===== config.mk =====
export PLATFORM = asap7
export DESIGN_NAME = hazard_ctrl
export DESIGN_NICKNAME = d
export VERILOG_FILES = /design/src/rtl/core_pkg.sv /design/src/rtl/sat_counter.sv /design/src/rtl/hazard_ctrl.sv
export SDC_FILE = /design/constraint.sdc
export NUM_CORES = 1
export LEC_CHECK = 0
export BUFFER_PORTS_ARGS = -buffer_cell BUFx2_ASAP7_75t_R
export CELL_PAD_IN_SITES_DETAIL_PLACEMENT = 1
export CELL_PAD_IN_SITES_GLOBAL_PLACEMENT = 1
export CORE_MARGIN = 0.5
export CORE_UTILIZATION = 38
export CORNER = BC
export DETAILED_ROUTE_END_ITERATION = 7
export PLACE_DENSITY_LB_ADDON = 0.1
export SETUP_SLACK_MARGIN = 10.0
export SYNTH_ARGS = -nofsm -noshare
export SYNTH_HDL_FRONTEND = slang
export SYNTH_SLANG_ARGS = --single-unit
export TNS_END_PERCENT = 30

===== constraint.sdc =====
# times in ps, capacitances in fF
create_clock -name clk -period 244 [get_ports clk]
set_input_delay 48.8 -clock clk [delete_from_list [all_inputs] [get_ports clk]]
set_output_delay 48.8 -clock clk [all_outputs]
set_load 1 [all_outputs]

===== src/rtl/core_pkg.sv =====
// Shared types and constants for the core's pipeline control logic.
package core_pkg;

  typedef enum logic [1:0] {
    FWD_REG = 2'b00,
    FWD_WB  = 2'b01,
    FWD_MEM = 2'b10
  } fwd_sel_t;

  typedef enum logic {
    HZ_RUN   = 1'b0,
    HZ_MULTI = 1'b1
  } hz_state_t;

  localparam int REG_X0 = 0;

  // Wide enough for MC_LATENCY-2 at the maximum legal latency of 16.
  localparam int MC_CNT_WIDTH = 4;

endpackage


===== src/rtl/sat_counter.sv =====
// Up-counter that sticks at all-ones, with a synchronous active-low clear.
module sat_counter #(
  parameter int WIDTH = 32
) (
  input  logic             clk,
  input  logic             rst_n,
  input  logic             en,
  output logic [WIDTH-1:0] count
);

  always_ff @(posedge clk) begin
    if (!rst_n) begin
      count <= '0;
    end else if (en && (count != {WIDTH{1'b1}})) begin
      count <= count + 1'b1;
    end
  end

endmodule


===== src/rtl/hazard_ctrl.sv =====
// Execute-stage hazard control: operand forwarding, load-use stall,
// branch flush, multi-cycle EX stall sequencing and stall/flush counters.
module hazard_ctrl
  import core_pkg::*;
#(
  parameter int REG_ADDR_WIDTH = 5,
  parameter int MC_LATENCY     = 4,
  parameter int CNT_WIDTH      = 32
) (
  input  logic                      clk,
  input  logic                      rst_n,
  input  logic [REG_ADDR_WIDTH-1:0] Rs1D,
  input  logic [REG_ADDR_WIDTH-1:0] Rs2D,
  input  logic [REG_ADDR_WIDTH-1:0] Rs1E,
  input  logic [REG_ADDR_WIDTH-1:0] Rs2E,
  input  logic [REG_ADDR_WIDTH-1:0] RdE,
  input  logic                      LoadE,
  input  logic                      MultiCycleE,
  input  logic                      PCSrcE,
  input  logic [REG_ADDR_WIDTH-1:0] RdM,
  input  logic                      RegWriteM,
  input  logic [REG_ADDR_WIDTH-1:0] RdW,
  input  logic                      RegWriteW,
  output logic [1:0]                ForwardAE,
  output logic [1:0]                ForwardBE,
  output logic                      StallF,
  output logic                      StallD,
  output logic                      StallE,
  output logic                      FlushD,
  output logic                      FlushE,
  output logic                      FlushM,
  output logic                      McDoneE,
  output logic [CNT_WIDTH-1:0]      StallCount,
  output logic [CNT_WIDTH-1:0]      FlushCount,
  output hz_state_t                 dbg_state
);

  localparam logic [REG_ADDR_WIDTH-1:0] X0 = REG_ADDR_WIDTH'(REG_X0);
  localparam logic [MC_CNT_WIDTH-1:0] MC_INIT =
    MC_CNT_WIDTH'((MC_LATENCY > 1) ? (MC_LATENCY - 2) : 0);

  hz_state_t               state_q, state_d;
  logic [MC_CNT_WIDTH-1:0] cnt_q, cnt_d;
  logic                    mc_stall, mc_done, lw_stall, br_flush;
  fwd_sel_t                fwd_a, fwd_b;

  assign dbg_state = state_q;

  always_ff @(posedge clk) begin
    if (!rst_n) begin
      state_q <= HZ_RUN;
      cnt_q   <= '0;
    end else begin
      state_q <= state_d;
      cnt_q   <= cnt_d;
    end
  end

  // The triggering RUN cycle is the first stall, so MULTI only counts the
  // remaining MC_LATENCY-2 stalls before the done cycle.
  always_comb begin
    state_d  = state_q;
    cnt_d    = cnt_q;
    mc_stall = 1'b0;
    mc_done  = 1'b0;
    case (state_q)
      HZ_RUN: begin
        if (MultiCycleE) begin
          if (MC_LATENCY > 1) begin
            mc_stall = 1'b1;
            cnt_d    = MC_INIT;
            state_d  = HZ_MULTI;
          end else begin
            mc_done = 1'b1;
          end
        end
      end
      HZ_MULTI: begin
        if (cnt_q != '0) begin
          mc_stall = 1'b1;
          cnt_d    = cnt_q - 1'b1;
        end else begin
          mc_done = 1'b1;
          state_d = HZ_RUN;
        end
      end
      default: state_d = HZ_RUN;
    endcase
  end

  always_comb begin
    fwd_a = FWD_REG;
    fwd_b = FWD_REG;
    if (RegWriteM && (RdM != X0) && (RdM == Rs1E))      fwd_a = FWD_MEM;
    else if (RegWriteW && (RdW != X0) && (RdW == Rs1E)) fwd_a = FWD_WB;
    if (RegWriteM && (RdM != X0) && (RdM == Rs2E))      fwd_b = FWD_MEM;
    else if (RegWriteW && (RdW != X0) && (RdW == Rs2E)) fwd_b = FWD_WB;
  end

  assign lw_stall = LoadE && (RdE != X0) && ((RdE == Rs1D) || (RdE == Rs2D));
  assign br_flush = PCSrcE && !mc_stall;

  // While in reset the pipeline registers are all bubbled and nothing stalls.
  always_comb begin
    ForwardAE = FWD_REG;
    ForwardBE = FWD_REG;
    StallF    = 1'b0;
    StallD    = 1'b0;
    StallE    = 1'b0;
    FlushD    = 1'b1;
    FlushE    = 1'b1;
    FlushM    = 1'b1;
    McDoneE   = 1'b0;
    if (rst_n) begin
      ForwardAE = fwd_a;
      ForwardBE = fwd_b;
      StallF    = lw_stall || mc_stall;
      StallD    = lw_stall || mc_stall;
      StallE    = mc_stall;
      FlushD    = br_flush;
      FlushE    = !mc_stall && (lw_stall || PCSrcE);
      FlushM    = mc_stall;
      McDoneE   = mc_done;
    end
  end

  sat_counter #(.WIDTH(CNT_WIDTH)) u_stall_cnt (
    .clk   (clk),
    .rst_n (rst_n),
    .en    (StallF),
    .count (StallCount)
  );

  sat_counter #(.WIDTH(CNT_WIDTH)) u_flush_cnt (
    .clk   (clk),
    .rst_n (rst_n),
    .en    (FlushD),
    .count (FlushCount)
  );

endmodule

==> results.yml, run 1 <==
layout:
  fill_cells: 1148
  final-instance-count-excl-fill: 764
  fin_nets: 709
  synthToLayoutAreaGrowth_pct: 33.84
  n_antenna_cell: 0
  drive_above_1_share_pct: 48.51
clock_network:
  clock_path_buffers: 2
  cts_tree: "built"
  cts_sinks: 69
  cts-hold-fix-buffers: 0
  cts-htree-levels: 3
  ctsRootBufferMaster: "BUFx4"
  clk_latency_ps: 50
  clk_pin_slew_ps: 21
  cts_buffers: 9
sta:
  fin_tns_setup_ps: 0
  period_needed_ps: 241.7
  max_slew_margin_pct: 75.39
  setup_viol: 0
  hold_ws_ps: 33.04
  fin_worst_skew_ps: 4.334
  tightestPinTransition_ps: 78.76
  hold_violations: 0
  max_freq_mhz: 4137
  rsz0062_at_grt: "yes"
  drv_slew: 0
  post-route-period-util_pct: 99.08
placed_design:
  io_buffers: 117
  dp_hpwl_um: 1144
  gp_congestion: 0.5462
  dp_cells: 730
die:
  die_h_um: 13.48
  placementRows: 46
  start_util_pct: 38.35
  io_pins: 118
  core_region_area_sq_um: 154.3
  die_x_um: 13.48
  dieArea_sq_um: 181.6
detailed_routing:
  wl_per_cell_um: 1.957
  antenna_left: 0
  drtPass1Iterations: 4
  drt_wl_total_um: 1495
  m4WireLength_um: 111
  drc: 0
  route.layer.m2.wl_um: 598
  via_per_inst: 6.632
  drtIter0Drc: 92
  wl_m3_um: 728
  vias: 5067
logic_synthesis:
  netlist_instances: 479
  synth_ff_type: "DFFHQNx1"
  syn_avg_cell_area_sq_um: 0.1235
  ys_ff_latch: 69
  synth-async-reset-ratio_pct: 0
  ys_warn_count: 1
  synth_nets: 521
  ys_types: 31
  netlist_area_sq_um: 59.15
  ys_seq_area_share_pct: 34.02
global_routing:
  grt.total_usage_pct: 10.40
  grt_use_m3_pct: 21.09
  grt_pass1_wl_um: 2399
  grt_overflow: 0
  use_m2_pct: 22.76
  top_usage_layer: "M2"
  grtUsagem4_pct: 3.119
  grt_max_degree: 45
  first_global_vias: 5239
pwr:
  finalPower_w: 0.0009916
  p_leak_nw: 57.88
  pwr_density_cell_nw_per_um2: 12530
  ir_drop_v: 0.003924
status:
  status: "completed"
setup_path:
  arrival_ps: 288
  worstSetupPathType: "reg2reg"
  crit_fanout: 12
  reg2reg_depth: 6
  worstPathRequired_ps: 290
  start_kind: "flop"
  endpoint_kind: "flop"
hold_path:
  timing.hold.worst.class: "in2reg"
  hold_path_depth: 3
flow_run:
  max-cap-violations: 0
==> worst paths after layout <==
kind / start / to / slack, ps
setup / recovery: u_stall_cnt.count[23] / u_stall_cnt.count[26] / 2
hold / removal: rst_n / u_flush_cnt.count[17] / 33
setup reg to reg: u_stall_cnt.count[23] / u_stall_cnt.count[26] / 2
hold reg to reg: u_stall_cnt.count[31] / u_stall_cnt.count[31] / 40
==> through the flow <==
step | cell area (sq um) | utilization (%) | setup WS, ps
global placement | 74.45 | 48.26 | -3.934
detailed placement | 74.45 | 48.26 | -4.598
floorplan | 59.15 | - | 1.082
global route | 79.17 | 51.32 | -4.693
CTS | 78.40 | 50.82 | 1.619
finish | 79.17 | 51.32 | 2.253
==> logic make-up after synthesis <==
family,Yosys count,share of synthesized area (%)
flops,69,34.02
buf+inv,104,9.071
simple gates,166,27.19
compound gates,101,19.10
xor+xnor,39,10.62
==> sequential cells by signal, indices dropped and copies added (netlist names) <==
name               flops
u_flush_cnt.count     32
u_stall_cnt.count     32
cnt_q                  4
dbg_state              1
==> timing repair <==
item                                    4_1_cts  5_1_grt
gates resized for setup                       8       12
pin swaps                                     6       32
setup buffers                                14        4
endpoints found under the setup margin       34       54
==> cells in the final DEF (no fill, tap or decap), types with 9 or more instances in the layout <==
cell,netlist,final
AND2x2,16,15
AND3x1,29,27
AO21x1,28,28
AOI21x1,9,9
BUFx2,16,113
BUFx3,5,80
BUFx4,0,9
DFFHQNx1,69,69
INVx1,80,79
NOR2x1,10,10
OA211x2,23,23
OAI21x1,22,22
OR2x2,12,11
OR3x1,29,28
OR4x1,26,24
OR5x1,13,12
XNOR2x2,37,37
==> report_power, final <==
group | switching, W | internal [W] | total, W
combinational | 0.0000773 | 0.0000900 | 0.000167
sequential | 0.00000324 | 0.000431 | 0.000434
clock | 0.000180 | 0.000210 | 0.000390
total | 0.000261 | 0.000731 | 0.000992
==> critical path, stage by stage (launching register included) <==
cell and delay (ps):
DFFHQNx1 39, OR5x1 38, OR5x1 39, OR3x1 24
OA211x2 41, OA211x2 35, AO221x1 22
==> cells in the mapped netlist (12+ instances only) <==
| master | number | area share (%) |
|---|---|---|
| OAI21x1 | 22 | 4.3 |
| OR2x2 | 12 | 1.8 |
| INVx1 | 80 | 5.9 |
| XNOR2x2 | 37 | 10 |
| OA211x2 | 23 | 4.5 |
| BUFx2 | 16 | 2.0 |
| OR5x1 | 13 | 2.6 |
| OR4x1 | 26 | 4.5 |
| AND2x2 | 16 | 2.4 |
| AND3x1 | 29 | 4.3 |
| AO21x1 | 28 | 4.1 |
| OR3x1 | 29 | 4.3 |
| DFFHQNx1 | 69 | 34 |
==> metal layers <==
metal / share of wire (%) / vias up
M1: - / 2039
M2: 40 / 2698
M3: 49 / 256
M4: 7.4 / 74
M5: 3.8 / 0
M6: 0 / 0
M7: 0 / -
==> area by class of cell <==
type / instances / area, sq um / area share, %
Timing Repair Buffer: 199 / 16.11 / 20.35
Clock inverter: 4 / 0.5978 / 0.7551
Inverter: 82 / 3.630 / 4.586
Clock buffer: 12 / 1.823 / 2.302
Multi-Input combinational cell: 306 / 34.20 / 43.20
Tap cell: 92 / 2.683 / 3.389
Sequential cell: 69 / 20.12 / 25.41
No activity file was read; power rests on OpenSTA's default activity.
==> run 2, diff against run 1 <==
- CORE_UTILIZATION: 38 -> 39
- SYNTH_HIERARCHICAL: unset -> 1
- SYNTH_MINIMUM_KEEP_SIZE: unset -> 0
==> results.yml, run 2 <==
status:
  status: "finished, violations left"
  violations: "setup timing"
setup_path:
  reg2reg_depth: 10
  crit_fanout: 4
  path_depth: 6
  worstPathCellList: "NAND3x2, OR3x2, BUFx3, AO221x1, NAND3x1, BUFx3"
  endpoint_kind: "output pin"
  max_stage_delay_ps: 48
  worstSetupPathType: "reg2out"
  arrival_ps: 201
  cpMostUsedCell: "BUFx3"
  cp_top_family: "simple AND/OR/NAND/NOR gates"
  worstPathRequired_ps: 195
  crit_buf_inv: 2
  start_kind: "flop"
  crit_slowest_cell: "DFFHQNx2"
flow_run:
  max-cap-violations: 0
pwr:
  ir_drop_v: 0.002603
  pwr-share-seq_pct: 48.5
  power.share.combinational_pct: 15.5
  p_leak_nw: 58.47
  p_switching_w: 0.0002224
  p_clk_share_pct: 36.1
  switching_share_pct: 24.64
  p_int_w: 0.0006802
  pwr_density_cell_nw_per_um2: 10720
die:
  core_region_area_sq_um: 168.0
  io_pins: 118
  placementRows: 48
  dieArea_sq_um: 197.2
  die_h_um: 14.04
  die_x_um: 14.04
  start_util_pct: 39.50
logic_synthesis:
  ys_types: 34
  synth_comb_area_leader: "simple AND/OR/NAND/NOR gates"
  synth_top_area_share_pct: 30.33
  synth_compound_area_share_pct: 21.56
  synth_nets: 565
  synthSimpleGateAreaFrac_pct: 32.77
  synth-async-reset-ratio_pct: 0
  yosysMostFrequentCell: "INVx1"
  synth-xor-area-share_pct: 7.516
  netlist_instances: 523
  synth_ff_type: "DFFHQNx1"
  ys_ff_latch: 69
  ys_warn_count: 34
  synth_common_cells: "INVx1 (78), DFFHQNx1 (69), AND3x1 (45), OR4x1 (33), OR3x1 (30)"
  ys_seq_area_share_pct: 30.33
  yosysTopAreaCell: "DFFHQNx1"
  synth_area_leaders: "DFFHQNx1 (30%), AND3x1 (5.9%), AO31x2 (5.6%)"
  syn_avg_cell_area_sq_um: 0.1268
  synth_fa_ha_area_share_pct: 0
  netlist_area_sq_um: 66.34
global_routing:
  grt_max_degree: 62
  grt_overflow: 0
  first_global_vias: 5608
  grt_pass1_wl_um: 2731
  grt.total_usage_pct: 10.89
placed_design:
  io_buffers: 117
  dp_hpwl_um: 1359
  placed_area_sq_um: 81.93
  post-place-ws_ps: -25.29
  gp_congestion: 0.5535
detailed_routing:
  drtPass1Iterations: 4
  vias: 5660
  drtIter0Drc: 109
  wl_m3_um: 785
  m4WireLength_um: 131
  antenna_left: 0
  drc: 0
  wl_per_cell_um: 2.145
  via_per_inst: 7.084
  drt_wl_total_um: 1714
  route.layer.m2.wl_um: 747
clock_network:
  ctsRootBufferMaster: "BUFx4"
  clk_latency_ps: 48
  cts_sinks: 69
  cts_buffers: 9
  cts-hold-fix-buffers: 0
  clock_path_buffers: 2
  clk_pin_slew_ps: 17
  cts_tree: "built"
  cts-htree-levels: 3
layout:
  multi_input_area_sq_um: 41.35
  mostFrequentLayoutCells: "BUFx2 (116), INVx1 (76), DFFHQNx1 (68)"
  stdcell_area_sq_um: 84.18
  synthToLayoutAreaGrowth_pct: 26.90
  layout_commonest_cell: "BUFx2"
  drive_above_1_share_pct: 45.80
  fin_nets: 741
  regArea_sq_um: 20.14
  n_antenna_cell: 0
  fill_cells: 1218
  top_regs: "u_flush_cnt/count (32), u_stall_cnt/count (32), cnt_q (4)"
sta:
  drv_slew: 0
  setup_viol: 1
  period_needed_ps: 249.9
  post-route-period-util_pct: 102.4
  max_freq_mhz: 4002
  hold_ws_ps: 28.76
  max_slew_margin_pct: 77.77
  fin_worst_skew_ps: 3.221
  setup_ws_ps: -5.851
  rsz0062_at_grt: "yes"
  hold_violations: 0
  tightestPinTransition_ps: 71.13
hold_path:
  timing.hold.worst.class: "in2reg"
  hold_path_depth: 3
[run 2: cell types whose count changed in the layout (fill, tap and decap cells not counted), sizes merged, moves of 5 or more]
| cell | before | now |
|---|---|---|
| AND2 | 16 | 8 |
| AND3 | 29 | 45 |
| AO31 | 0 | 16 |
| BUF | 211 | 197 |
| INV | 85 | 78 |
| NAND2 | 11 | 16 |
| NOR2 | 10 | 23 |
| NOR3 | 6 | 12 |
| OA21 | 8 | 15 |
| OAI21 | 22 | 10 |
| OR3 | 29 | 35 |
| OR4 | 26 | 39 |
| XNOR2 | 39 | 20 |
| XOR2 | 0 | 11 |
[run 2: worst reg2reg max path, stage by stage, from the launching register on]
cell,delay [ps]
DFFHQNx2,48
NAND3x2,10
OR3x2,28
AO21x1,22
NAND2x1,12
BUFx3,16
INVx4,7
OR3x1,23
OR5x1,33
OA211x2,24
AO21x1,17
[run 2: what timing repair did]
item | 4_1_cts | 5_1_grt
endpoints found under the setup margin | 5 | 23
pin swaps | 10 | 10
resized for setup | 4 | 4
setup buffers | 1 | 1
[run 2: path summary, 6_finish.rpt]
check                                      startpoint                    end  slack, ps
worst max-delay path                         cnt_q[1]                 FlushE         -6
worst min-delay path                            rst_n               cnt_q[1]         29
worst max register to register               cnt_q[1]  u_flush_cnt/count[21]          2
worst min register to register  u_flush_cnt/count[31]  u_flush_cnt/count[31]         39
[run 2: cell families after synthesis]
kind of cell / Yosys count
AND/OR/NAND/NOR: 220
XOR/XNOR: 31
flip-flops: 69
buffers and inverters: 95
AO/OA/AOI/OAI: 108
[run 2: power groups by stage]
stage / sequential (W) / combinational, W / clock [W]
3_5_place_dp: 0.000453 / 0.000138 / 0
6_report: 0.000437 / 0.000140 / 0.000326
5_1_grt: 0.000437 / 0.000146 / 0.000343
2_1_floorplan: 0.000453 / 0.0000934 / 0
3_3_place_gp: 0.000453 / 0.000137 / 0
4_1_cts: 0.000438 / 0.000140 / 0.000331
[run 2: final cells by class]
| class | count | share of cell area [%] |
|---|---|---|
| Clock buffer | 15 | 2.096 |
| Timing Repair Buffer | 182 | 17.42 |
| Sequential cell | 69 | 23.92 |
| Tap cell | 96 | 3.325 |
| Inverter | 78 | 4.122 |
| Multi-Input combinational cell | 359 | 49.12 |
[run 2: stage by stage]
step                      TNS, ps  cells  utilization, %  total power, W
after floorplan            -17.13    523               -       0.0005467
after global placement     -355.8    782           48.78       0.0005895
after detailed placement   -413.0    782           48.78       0.0005912
after CTS                  -19.40    798           50.01       0.0009082
after global routing       -50.68    799           50.12       0.0009266
final                      -5.851    799           50.12       0.0009027
[run 2: layer usage]
layer,track usage [%],vias up,share of wire (%)
M4,3.223,60,7.6
M7,0,-,0
M5,3.226,0,2.9
M1,-,2226,-
M3,20.55,300,46
M2,26.21,3074,44
M6,0,0,0
==> run 3, diff against run 2 <==
- TNS_END_PERCENT: 30 -> unset
==> results.yml, run 3 (synthesized netlist as in run 2, its figures left out) <==
status:
  status: "finished, violations left"
  violations: "setup timing"
detailed_routing:
  drt_wl_total_um: 1736
  wl_per_cell_um: 2.165
  drtIter0Drc: 113
  drtPass1Iterations: 4
  antenna_left: 0
  drc: 0
  via_per_inst: 7.050
  vias: 5654
die:
  start_util_pct: 39.50
  die_h_um: 14.04
  io_pins: 118
  core_region_area_sq_um: 168.0
  placementRows: 48
  die_x_um: 14.04
  dieArea_sq_um: 197.2
hold_path:
  min_from: "rst_n"
  hold_path_depth: 2
  min_delay_worst_endpoint: "dbg_state"
  timing.hold.worst.class: "in2reg"
global_routing:
  grt_max_degree: 43
  grt_overflow: 0
  grt_pass1_wl_um: 2734
  first_global_vias: 5456
  grt.total_usage_pct: 10.90
setup_path:
  worstSetupPathType: "reg2out"
  cpMostUsedCell: "BUFx3"
  max_stage_delay_ps: 49
  crit_slowest_cell: "DFFHQNx1"
  start_kind: "flop"
  reg2reg_depth: 10
  worstPathCellList: "NAND3x2, OR3x2, BUFx3, AO221x1, NAND3x1, BUFx3"
  crit_buf_inv: 2
  worstPathRequired_ps: 195
  crit_fanout: 4
  r2r_slack_ps: 1
  timing.rr.start: "cnt_q[0]"
  arrival_ps: 203
  endpoint_kind: "output pin"
  cp_top_family: "simple AND/OR/NAND/NOR gates"
  r2r-end: "u_flush_cnt/count[21]"
placed_design:
  gp_congestion: 0.5701
  placed_area_sq_um: 81.72
  io_buffers: 117
  dp_hpwl_um: 1380
  post-place-ws_ps: -28.69
sta:
  fin_worst_skew_ps: 3.285
  hold_violations: 0
  post-route-period-util_pct: 103.2
  tightestPinTransition_ps: 88.53
  period_needed_ps: 251.7
  drv_slew: 0
  setup_ws_ps: -7.708
  setup_viol: 2
  rsz0062_at_grt: "yes"
  max_slew_margin_pct: 72.33
  max_freq_mhz: 3973
layout:
  fin_nets: 743
  drive_above_1_share_pct: 46.46
  synthToLayoutAreaGrowth_pct: 27.49
  stdcell_area_sq_um: 84.58
  fill_cells: 1212
  top_regs: "u_flush_cnt/count (32), u_stall_cnt/count (32), cnt_q (4)"
  n_antenna_cell: 0
  layout_commonest_cell: "BUFx2"
  mostFrequentLayoutCells: "BUFx2 (117), INVx1 (76), DFFHQNx1 (68)"
pwr:
  ir_drop_v: 0.002816
  p_leak_nw: 58.32
  pwr_density_cell_nw_per_um2: 10480
clock_network:
  cts_tree: "built"
  clk_pin_slew_ps: 18
  cts_buffers: 9
  clock_path_buffers: 2
  clk_latency_ps: 48
  cts_sinks: 69
  cts-hold-fix-buffers: 0
  cts-htree-levels: 3
  ctsRootBufferMaster: "BUFx4"
flow_run:
  max-cap-violations: 0
==> run 3: where the power goes <==
part           switching [W]  internal, W  leakage (nW)  total [W]
clock network       0.000163     0.000142          1.23   0.000305
registers         0.00000603     0.000431          11.4   0.000437
logic              0.0000657    0.0000789          45.7   0.000145
==> run 3: per-layer routing <==
| layer | global-route usage [%] | wire length [um] | vias up |
|---|---|---|---|
| M1 | - | - | 2230 |
| M4 | 3.000 | 124 | 67 |
| M2 | 26.73 | 755 | 3075 |
| M5 | 3.248 | 49 | 0 |
| M3 | 20.32 | 806 | 282 |
| M7 | 0 | 0 | - |
| M6 | 0 | 0 | 0 |
==> run 3: cell type report <==
| class | count | area [sq um] | area share [%] |
|---|---|---|---|
| tap | 96 | 2.799 | 3.310 |
| clock inverter | 3 | 0.2187 | 0.2586 |
| multi-input combinational | 360 | 41.80 | 49.42 |
| timing repair buffer | 183 | 14.74 | 17.43 |
| inverter | 78 | 3.470 | 4.103 |
| sequential | 69 | 20.14 | 23.81 |
| clock buffer | 13 | 1.414 | 1.672 |
==> run 3: how the worst max path moves through the flow <==
stage	slack, ps	to	startpoint	cells past startpoint
global placement	-25	u_stall_cnt/count[26]	RdE[2]	11
finish	-8	FlushE	cnt_q[0]	6
floorplan	-12	u_stall_cnt/count[21]	Rs1D[2]	9
detailed placement	-29	u_stall_cnt/count[26]	RdE[1]	11
CTS	-11	FlushE	cnt_q[0]	6
global route	-16	FlushE	cnt_q[0]	6
==> run 3: worst reg2reg max path, stage delays in order (launching register included) <==
cell and delay (ps):
DFFHQNx1 49, NAND3x2 9, OR3x2 28, AO21x2 25, NAND2x2 11, BUFx3 15, INVx4 6, OR3x1 25
OR5x1 32, OA211x2 24, AO21x1 16
==> run 3: timing repair <==
item                       CTS  global route
gates cloned                 0             1
resized for setup            3            13
pin swaps                    4            10
setup buffers                0             4
setup endpoints to repair   14            26
==> run 3: metrics by stage <==
step	total power (W)	util, %	setup TNS [ps]	std cells	hold WS (ps)
floorplan	0.0005467	-	-17.13	523	37.23
global placement	0.0005902	48.65	-370.2	781	39.35
detailed placement	0.0005923	48.65	-445.6	781	39.11
CTS	0.0008861	49.68	-24.99	797	19.89
global route	0.0009103	50.36	-59.08	802	18.84
finish	0.0008865	50.36	-11.76	802	22.02
